--- config.mk ---
export PLATFORM = asap7
export DESIGN_NAME = io_port_responder_flat
export DESIGN_NICKNAME = d
export VERILOG_FILES = /design/src/rtl/io_pkg.sv /design/src/rtl/io_port_responder_if.sv /design/src/rtl/sync_fifo.sv /design/src/rtl/io_port_responder.sv /design/src/flat_wrapper.sv
export SDC_FILE = /design/constraint.sdc
export NUM_CORES = 2
export LEC_CHECK = 0
export ABC_AREA = 0
export CELL_PAD_IN_SITES_DETAIL_PLACEMENT = 1
export CELL_PAD_IN_SITES_GLOBAL_PLACEMENT = 1
export CORE_ASPECT_RATIO = 0.9
export CORE_MARGIN = 1.2
export CORE_UTILIZATION = 53
export CORNER = TC
export CTS_CLUSTER_DIAMETER = 30
export CTS_CLUSTER_SIZE = 24
export DETAILED_ROUTE_END_ITERATION = 12
export DONT_BUFFER_PORTS = 1
export PLACE_DENSITY_LB_ADDON = 0.1
export SLEW_MARGIN = 20
export SYNTH_ARGS = -nofsm -noshare
export SYNTH_HDL_FRONTEND = slang
export SYNTH_HIERARCHICAL = 1
export SYNTH_MINIMUM_KEEP_SIZE = 0
export SYNTH_SLANG_ARGS = --single-unit
--- constraint.sdc ---
# times in ps, capacitances in fF
create_clock -name clk -period 1150 [get_ports clk]
set_input_delay 115 -clock clk [delete_from_list [all_inputs] [get_ports clk]]
set_output_delay 115 -clock clk [all_outputs]
set_load 5 [all_outputs]
--- src/rtl/io_pkg.sv ---
// io_pkg: shared definitions for the I/O port responder slice.
//   DATA_W_DEFAULT - default word width on both the CPU and host sides.
//   STAT_CNT_W     - count field width of the generic FIFO status record.
//   fifo_status_t  - {count, full, empty} snapshot of one FIFO.
//   ptr_width()    - read/write pointer width for a FIFO of a given depth.
package io_pkg;

  localparam int unsigned DATA_W_DEFAULT = 64;
  localparam int unsigned STAT_CNT_W     = 16;

  typedef struct packed {
    logic [STAT_CNT_W-1:0] count;
    logic                  full;
    logic                  empty;
  } fifo_status_t;

  // A depth-1 FIFO would give a zero-width pointer, so one bit is the minimum.
  function automatic int unsigned ptr_width(input int unsigned depth);
    return (depth > 32'd1) ? $clog2(depth) : 32'd1;
  endfunction

endpackage

--- src/rtl/io_port_responder_if.sv ---
// io_port_if: CPU strobe/data pins plus the host producer/consumer handshakes.
//   master - the CPU and host side (drives strobes, producer data, consumer ready).
//   slave  - the responder (drives cpu_in_data, host_in_ready, host_out_*).
interface io_port_if
  import io_pkg::*;
#(
  parameter int unsigned DATA_W = DATA_W_DEFAULT
);

  logic              cpu_in_signal;
  logic [DATA_W-1:0] cpu_in_data;
  logic              cpu_out_signal;
  logic [DATA_W-1:0] cpu_out_data;
  logic              host_in_valid;
  logic [DATA_W-1:0] host_in_data;
  logic              host_in_ready;
  logic              host_out_valid;
  logic [DATA_W-1:0] host_out_data;
  logic              host_out_ready;

  modport master (
    output cpu_in_signal, cpu_out_signal, cpu_out_data,
    output host_in_valid, host_in_data, host_out_ready,
    input  cpu_in_data, host_in_ready, host_out_valid, host_out_data
  );

  modport slave (
    input  cpu_in_signal, cpu_out_signal, cpu_out_data,
    input  host_in_valid, host_in_data, host_out_ready,
    output cpu_in_data, host_in_ready, host_out_valid, host_out_data
  );

endinterface

--- src/rtl/sync_fifo.sv ---
// sync_fifo: single-clock FIFO, full/empty decided from the occupancy count.
//   push/push_data - write request, ignored while full.
//   pop            - read request, ignored while empty (no fall-through).
//   head           - word at the read pointer (meaningful only when !empty).
//   count/full/empty - occupancy status.
module sync_fifo
  import io_pkg::*;
#(
  parameter  int unsigned WIDTH = 64,
  parameter  int unsigned DEPTH = 16,
  localparam int unsigned PTR_W = ptr_width(DEPTH),
  localparam int unsigned CNT_W = $clog2(DEPTH) + 1
) (
  input  logic             clk,
  input  logic             reset,
  input  logic             push,
  input  logic [WIDTH-1:0] push_data,
  input  logic             pop,
  output logic [WIDTH-1:0] head,
  output logic [CNT_W-1:0] count,
  output logic             full,
  output logic             empty
);

  localparam logic [CNT_W-1:0] FULL_CNT = CNT_W'(DEPTH);

  logic [WIDTH-1:0] mem_q [DEPTH];
  logic [WIDTH-1:0] mem_d [DEPTH];
  logic [PTR_W-1:0] wr_ptr_q, wr_ptr_d;
  logic [PTR_W-1:0] rd_ptr_q, rd_ptr_d;
  logic [CNT_W-1:0] count_q, count_d;
  logic             push_ok_s;
  logic             pop_ok_s;

  assign full      = (count_q == FULL_CNT);
  assign empty     = (count_q == {CNT_W{1'b0}});
  assign count     = count_q;
  assign head      = mem_q[rd_ptr_q];
  assign push_ok_s = push & ~full;
  assign pop_ok_s  = pop & ~empty;

  // Next-state for storage, pointers (wrap naturally at power-of-two depth) and count.
  always_comb begin
    mem_d    = mem_q;
    wr_ptr_d = wr_ptr_q;
    rd_ptr_d = rd_ptr_q;
    count_d  = count_q;
    if (push_ok_s) begin
      mem_d[wr_ptr_q] = push_data;
      wr_ptr_d        = wr_ptr_q + PTR_W'(1);
    end else begin
      wr_ptr_d = wr_ptr_q;
    end
    if (pop_ok_s) begin
      rd_ptr_d = rd_ptr_q + PTR_W'(1);
    end else begin
      rd_ptr_d = rd_ptr_q;
    end
    case ({push_ok_s, pop_ok_s})
      2'b10:   count_d = count_q + CNT_W'(1);
      2'b01:   count_d = count_q - CNT_W'(1);
      default: count_d = count_q;
    endcase
  end

  // Pointer and count registers; reset empties the FIFO.
  always_ff @(posedge clk) begin
    if (reset) begin
      wr_ptr_q <= {PTR_W{1'b0}};
      rd_ptr_q <= {PTR_W{1'b0}};
      count_q  <= {CNT_W{1'b0}};
    end else begin
      wr_ptr_q <= wr_ptr_d;
      rd_ptr_q <= rd_ptr_d;
      count_q  <= count_d;
    end
  end

  // Storage array; contents are never read while empty, so no reset is needed.
  always_ff @(posedge clk) begin
    mem_q <= mem_d;
  end

endmodule

--- src/rtl/io_port_responder.sv ---
// io_port_responder: I/O-port peripheral answering CPU reads and capturing CPU writes.
//   clk, reset      - clock, synchronous active-high reset.
//   bus (slave)     - CPU in/out strobes and data, host producer and consumer handshakes.
//   clear_flags     - clears both sticky error flags (a new error in the same cycle wins).
//   in_count/out_count       - input/output FIFO occupancy.
//   in_underflow/out_overflow - sticky CPU read-while-empty / write-while-full flags.
module io_port_responder
  import io_pkg::*;
#(
  parameter  int unsigned DATA_W    = DATA_W_DEFAULT,
  parameter  int unsigned IN_DEPTH  = 16,
  parameter  int unsigned OUT_DEPTH = 16,
  localparam int unsigned IN_CNT_W  = $clog2(IN_DEPTH) + 1,
  localparam int unsigned OUT_CNT_W = $clog2(OUT_DEPTH) + 1
) (
  input  logic                 clk,
  input  logic                 reset,
  io_port_if.slave             bus,
  input  logic                 clear_flags,
  output logic [IN_CNT_W-1:0]  in_count,
  output logic [OUT_CNT_W-1:0] out_count,
  output logic                 in_underflow,
  output logic                 out_overflow
);

  logic              in_q, in_d;
  logic              out_q, out_d;
  logic              out_pend_q, out_pend_d;
  logic [DATA_W-1:0] out_word_q, out_word_d;
  logic              in_underflow_q, in_underflow_d;
  logic              out_overflow_q, out_overflow_d;

  logic              in_evt_s, out_evt_s;
  logic [DATA_W-1:0] in_head_s;
  logic              in_full_s, in_empty_s;
  logic              out_full_s, out_empty_s;

  assign in_evt_s  = bus.cpu_in_signal & ~in_q;
  assign out_evt_s = bus.cpu_out_signal & ~out_q;

  sync_fifo #(.WIDTH(DATA_W), .DEPTH(IN_DEPTH)) u_in_fifo (
    .clk       (clk),
    .reset     (reset),
    .push      (bus.host_in_valid & ~in_full_s),
    .push_data (bus.host_in_data),
    .pop       (in_evt_s),
    .head      (in_head_s),
    .count     (in_count),
    .full      (in_full_s),
    .empty     (in_empty_s)
  );

  // The write is staged one cycle: the word is sampled on the event and pushed
  // on the following edge, so full/overflow are judged at the push itself.
  sync_fifo #(.WIDTH(DATA_W), .DEPTH(OUT_DEPTH)) u_out_fifo (
    .clk       (clk),
    .reset     (reset),
    .push      (out_pend_q),
    .push_data (out_word_q),
    .pop       (bus.host_out_ready & ~out_empty_s),
    .head      (bus.host_out_data),
    .count     (out_count),
    .full      (out_full_s),
    .empty     (out_empty_s)
  );

  // The CPU samples in_data in the same cycle it raises in_signal, so this stays combinational.
  assign bus.cpu_in_data    = in_empty_s ? {DATA_W{1'b0}} : in_head_s;
  assign bus.host_in_ready  = ~in_full_s;
  assign bus.host_out_valid = ~out_empty_s;
  assign in_underflow       = in_underflow_q;
  assign out_overflow       = out_overflow_q;

  // Edge-detect history, staged CPU write and sticky flags (set beats clear).
  always_comb begin
    in_d       = bus.cpu_in_signal;
    out_d      = bus.cpu_out_signal;
    out_pend_d = out_evt_s;
    out_word_d = out_word_q;
    if (out_evt_s) begin
      out_word_d = bus.cpu_out_data;
    end else begin
      out_word_d = out_word_q;
    end
    if (in_evt_s & in_empty_s) begin
      in_underflow_d = 1'b1;
    end else if (clear_flags) begin
      in_underflow_d = 1'b0;
    end else begin
      in_underflow_d = in_underflow_q;
    end
    if (out_pend_q & out_full_s) begin
      out_overflow_d = 1'b1;
    end else if (clear_flags) begin
      out_overflow_d = 1'b0;
    end else begin
      out_overflow_d = out_overflow_q;
    end
  end

  // Control registers; reset discards any staged write and clears the flags.
  always_ff @(posedge clk) begin
    if (reset) begin
      in_q           <= 1'b0;
      out_q          <= 1'b0;
      out_pend_q     <= 1'b0;
      out_word_q     <= {DATA_W{1'b0}};
      in_underflow_q <= 1'b0;
      out_overflow_q <= 1'b0;
    end else begin
      in_q           <= in_d;
      out_q          <= out_d;
      out_pend_q     <= out_pend_d;
      out_word_q     <= out_word_d;
      in_underflow_q <= in_underflow_d;
      out_overflow_q <= out_overflow_d;
    end
  end

endmodule

--- src/flat_wrapper.sv ---
// flat-port wrapper written by rule: the top's interface ports become plain ports
module io_port_responder_flat import io_pkg::*;
#(
  parameter  int unsigned DATA_W    = DATA_W_DEFAULT,
  parameter  int unsigned IN_DEPTH  = 16,
  parameter  int unsigned OUT_DEPTH = 16,
  localparam int unsigned IN_CNT_W  = $clog2(IN_DEPTH) + 1,
  localparam int unsigned OUT_CNT_W = $clog2(OUT_DEPTH) + 1
)
  (clk, reset, clear_flags, in_count, out_count, in_underflow, out_overflow, bus_cpu_in_signal, bus_cpu_out_signal, bus_cpu_out_data, bus_host_in_valid, bus_host_in_data, bus_host_out_ready, bus_cpu_in_data, bus_host_in_ready, bus_host_out_valid, bus_host_out_data);
  io_port_if #(.DATA_W(DATA_W)) bus_i ();
  input  logic clk;
  input  logic reset;
  input  logic clear_flags;
  output logic [IN_CNT_W-1:0] in_count;
  output logic [OUT_CNT_W-1:0] out_count;
  output logic in_underflow;
  output logic out_overflow;
  input wire logic [$bits(bus_i.cpu_in_signal)-1:0] bus_cpu_in_signal;
  input wire logic [$bits(bus_i.cpu_out_signal)-1:0] bus_cpu_out_signal;
  input wire logic [$bits(bus_i.cpu_out_data)-1:0] bus_cpu_out_data;
  input wire logic [$bits(bus_i.host_in_valid)-1:0] bus_host_in_valid;
  input wire logic [$bits(bus_i.host_in_data)-1:0] bus_host_in_data;
  input wire logic [$bits(bus_i.host_out_ready)-1:0] bus_host_out_ready;
  output wire logic [$bits(bus_i.cpu_in_data)-1:0] bus_cpu_in_data;
  output wire logic [$bits(bus_i.host_in_ready)-1:0] bus_host_in_ready;
  output wire logic [$bits(bus_i.host_out_valid)-1:0] bus_host_out_valid;
  output wire logic [$bits(bus_i.host_out_data)-1:0] bus_host_out_data;
  assign bus_i.cpu_in_signal = bus_cpu_in_signal;
  assign bus_i.cpu_out_signal = bus_cpu_out_signal;
  assign bus_i.cpu_out_data = bus_cpu_out_data;
  assign bus_i.host_in_valid = bus_host_in_valid;
  assign bus_i.host_in_data = bus_host_in_data;
  assign bus_i.host_out_ready = bus_host_out_ready;
  assign bus_cpu_in_data = bus_i.cpu_in_data;
  assign bus_host_in_ready = bus_i.host_in_ready;
  assign bus_host_out_valid = bus_i.host_out_valid;
  assign bus_host_out_data = bus_i.host_out_data;
  io_port_responder #(.DATA_W(DATA_W), .IN_DEPTH(IN_DEPTH), .OUT_DEPTH(OUT_DEPTH)) u_core (.clk(clk), .reset(reset), .bus(bus_i), .clear_flags(clear_flags), .in_count(in_count), .out_count(out_count), .in_underflow(in_underflow), .out_overflow(out_overflow));
endmodule
==> results_dict.tcl <==
set metrics [dict create \
    max-clock-path-buffers 3 \
    power_frac_seq_pct 43.0 \
    rsz_0062_raised_after_global_routing "no" \
    syn-cell-area_um2 1460 \
    fillerInstances 18200 \
    global_route.usage.total_pct 13.4 \
    die_height_um 52.2 \
    dpl.hpwl_um 19900 \
    resized_after_cts 0 \
    endpoint_kind "output pin" \
    cap_viol_max_count 0 \
    final_setup_tns_ps 0 \
    vdd_ir_drop_max_v 0.00204 \
    die-area_um2 3010 \
    area_delta_synth_final_pct -0.140 \
    p_int_mw 4.78 \
    wire_per_inst_um 3.04 \
    ys_seq_elements 2143 \
    grt_max_degree 172 \
    avgViaCountPerCell 8.26 \
    numPortBuffers 0 \
    core_area_um2 2730 \
    pwr_density_cell_nw_per_um2 4790 \
    clock_power_share_pct 23.6 \
    cts.root.buffer_cell "BUFx16f_ASAP7_75t_R" \
    setup_viol_count_final 0 \
    count_of_routing_violations_after_the_opening_detailed_route_iteration 2139 \
    status "finished, final reports clean" \
    timing.slew.headroom_pct 3.14 \
    crit_required_ps 1035 \
    synth.area.top_cells "DFFHQNx1_ASAP7_75t_R 43%, AO21x1_ASAP7_75t_R 12%, NOR2x1_ASAP7_75t_R 11%" \
    asyncSetResetFlopFracSynth_pct 0 \
    initial_utilization_pct 53.5 \
    std_cell_rows 183 \
    leakage_nw 1390 \
    detailedRoute.firstPassIterationCount 4 \
    synth_cells 11500 \
    setup_slack_ps 286 \
    routabilityCongestion 0.561 \
    p_sw_mw 2.19 \
    number_of_buffers_added_by_the_clock_tree_synthesis_step 99 \
    globalRoute.totalOverflow 0 \
    clk-insertion-delay-late_ps 111 \
    cp_data_arrival_time_ps 749 \
    max_freq_mhz 1160 \
    antenna_cells 0 \
    vias_in_the_first_global_route 88300 \
    tightestPinTransition_ps 310 \
    tritoncts "done" \
    design.portCount 277 \
    hold_path_class "input port to flop" \
    synth-main-ff-cell "DFFHQNx1_ASAP7_75t_R" \
    clock_tree.htree_level_count 3 \
    synthDominantCellAreaShare_pct 42.9 \
    antenna_left 0 \
    timing_hold_violations_final 0 \
    wl_um 34900 \
    grt_first_pass_wirelength_um 51300 \
    post-route-min-period_ps 864 \
    timing.final.crit_share_pct 75.1 \
    yosysUniqueCellTypes 37 \
    layout.nets 11000 \
    drc 0 \
    final_layout_size_suffix_gt1_share_pct 19.8 \
    synth.yosys.seq_area_share_pct 42.9 \
    via_count 94800 \
    syn_avg_cell_area_um2 0.126 \
    worst_clock_skew_ps 14.8 \
    drv_slew 0 \
    holdBufCountCts 141 \
    switching_share_pct 31.4 \
    combPwrFrac_pct 33.4 \
    place_ws_ps 489 \
    clock_sink_count 2143 \
    synth_warn 35 \
    cts_post_setup_buffers_inserted 0 \
    synthesis.nets 11700 \
    yosysTopAreaCell "DFFHQNx1_ASAP7_75t_R" \
    cts.reportedPaths.clkPinSlew_ps 22 \
    startpoint_type "flop" \
    path_class "flop to output pin" \
    path_max_fanout 107 \
    die_width_um 57.7 \
]
layout make-up:
class | count | area [um2] | share of cell area (%)
multi-input cells | 7385 | 691 | 47.5
flip-flops and latches | 2143 | 625 | 42.9
clock buffers | 123 | 46.4 | 3.19
inverters | 979 | 43.2 | 2.97
repair buffers | 291 | 33.5 | 2.30
well taps | 551 | 16.1 | 1.10
clock inverters | 2 | 0.554 | 0.0381
logic make-up (layout without fill, tap and decap cells):
family / after synthesis / after routing / synth area share (%)
compound gates: 3694 / 3694 / 25.1
xor+xnor: 11 / 11 / 0.121
fa+ha+maj: 4 / 4 / 0.0560
buf+inv: 2020 / 1395 / 9.74
flops: 2143 / 2143 / 42.9
simple gates: 3676 / 3676 / 22.1
final timing paths:
path | from | end | slack [ps] | depth (start not counted)
setup / recovery | u_core/u_out_fifo/rd_ptr_q[0] | bus_host_out_data[14] | 286 | 6
setup reg to reg | u_core/u_in_fifo/count[4] | u_core/u_in_fifo/mem_q[401] | 460 | 11
hold reg to reg | u_core/u_out_fifo/mem_q[377] | u_core/u_out_fifo/mem_q[377] | 52 | 1
hold / removal | bus_cpu_out_data[33] | u_core/out_word_q[33] | 19 | 1
Yosys cell counts, types with 3 or more instances:
cell type	instances
AND2x2_ASAP7_75t_R	156
AND5x1_ASAP7_75t_R	12
AND4x1_ASAP7_75t_R	11
AND3x1_ASAP7_75t_R	109
AO21x2_ASAP7_75t_R	237
OA211x2_ASAP7_75t_R	963
OR3x1_ASAP7_75t_R	278
AND3x2_ASAP7_75t_R	4
BUFx4f_ASAP7_75t_R	39
XNOR2x2_ASAP7_75t_R	11
BUFx12f_ASAP7_75t_R	70
NOR2x1_ASAP7_75t_R	1892
BUFx2_ASAP7_75t_R	668
OAI21x1_ASAP7_75t_R	198
INVx1_ASAP7_75t_R	976
AO21x1_ASAP7_75t_R	2021
BUFx6f_ASAP7_75t_R	76
AND4x2_ASAP7_75t_R	9
OR2x2_ASAP7_75t_R	87
BUFx3_ASAP7_75t_R	188
INVx2_ASAP7_75t_R	3
FAx1_ASAP7_75t_R	4
OA21x2_ASAP7_75t_R	258
NAND2x1_ASAP7_75t_R	1112
DFFHQNx1_ASAP7_75t_R	2143
AOI21x1_ASAP7_75t_R	7
metrics by stage:
| stage | power [mW] | hold slack (ps) | cells | util [%] | area [um2] |
|---|---|---|---|---|---|
| floorplan | 5.15 | 50.3 | 11500 | - | 1460 |
| global placement | 5.33 | 51.9 | 11200 | 51.0 | 1390 |
| detailed placement | 5.36 | 52.5 | 11200 | 51.1 | 1390 |
| CTS | 6.97 | 0.787 | 11500 | 53.1 | 1450 |
| global route | 7.16 | 9.48 | 11500 | 53.4 | 1460 |
| finish | 6.97 | 18.9 | 11500 | 53.4 | 1460 |
power by group through the flow:
stage          logic [mW]  clock network (mW)  registers [mW]
2_1_floorplan        2.13                   0            3.03
3_3_place_gp         2.25                   0            3.07
3_5_place_dp         2.28                   0            3.08
4_1_cts              2.31                1.65            3.01
5_1_grt              2.44                1.71            3.01
6_report             2.33                1.64            3.00
routing by layer:
metal  track usage [%]  routed length [um]
M7              0.0696                  23
M3                28.5               17200
M2                31.3               14000
M6              0.0304                   8
M5                2.31                 878
M4                2.80                2800
worst max-delay path, cell delays in order (launching register included):
cell	delay, ps
DFFHQNx3_ASAP7_75t_R	130
BUFx10_ASAP7_75t_R	64
BUFx6f_ASAP7_75t_R	82
OA211x2_ASAP7_75t_R	101
OA21x2_ASAP7_75t_R	27
AO21x1_ASAP7_75t_R	25
AO21x1_ASAP7_75t_R	43
registers in the layout, summed over array words and instances, names as in the netlist:
register,count
u_core/u_in_fifo/rd_ptr_q,4
u_core/u_in_fifo/count,5
u_core/u_out_fifo/mem_q,1024
u_core/out_word_q,64
u_core/out_overflow,1
u_core/u_in_fifo/mem_q,1024
u_core/in_underflow,1
u_core/u_out_fifo/wr_ptr_q,4
u_core/u_out_fifo/count,5
u_core/u_out_fifo/rd_ptr_q,4
u_core/out_pend_q,1
u_core/out_q,1
u_core/u_in_fifo/wr_ptr_q,4
u_core/in_q,1
cell usage in the layout, fill, tap and decap left out, types with 2 or more instances in the layout:
master                Yosys  routed
DFFHQNx1_ASAP7_75t_R   2143    2135
AO21x1_ASAP7_75t_R     2021    2021
NOR2x1_ASAP7_75t_R     1892    1892
NAND2x1_ASAP7_75t_R    1112    1112
INVx1_ASAP7_75t_R       976     967
OA211x2_ASAP7_75t_R     963     963
OR3x1_ASAP7_75t_R       278     278
OA21x2_ASAP7_75t_R      258     258
AO21x2_ASAP7_75t_R      237     237
OAI21x1_ASAP7_75t_R     198     198
BUFx2_ASAP7_75t_R       668     161
AND2x2_ASAP7_75t_R      156     156
BUFx24_ASAP7_75t_R        0     117
AND3x1_ASAP7_75t_R      109     109
OR2x2_ASAP7_75t_R        87      87
BUFx3_ASAP7_75t_R       188      77
BUFx6f_ASAP7_75t_R       76      40
BUFx10_ASAP7_75t_R        0      14
AND5x1_ASAP7_75t_R       12      12
AND4x1_ASAP7_75t_R       11      11
XNOR2x2_ASAP7_75t_R      11      11
AND4x2_ASAP7_75t_R        9       9
AOI21x1_ASAP7_75t_R       7       7
INVx4_ASAP7_75t_R         0       6
DFFHQNx3_ASAP7_75t_R      0       6
BUFx16f_ASAP7_75t_R       0       5
INVx2_ASAP7_75t_R         3       4
AND3x2_ASAP7_75t_R        4       4
FAx1_ASAP7_75t_R          4       4
INVx3_ASAP7_75t_R         0       2
AOI211x1_ASAP7_75t_R      2       2
OR4x1_ASAP7_75t_R         2       2
OA221x2_ASAP7_75t_R       2       2
AO31x2_ASAP7_75t_R        2       2
AO221x1_ASAP7_75t_R       2       2
DFFHQNx2_ASAP7_75t_R      0       2
Note: power is estimated with default switching activity, not from simulation.
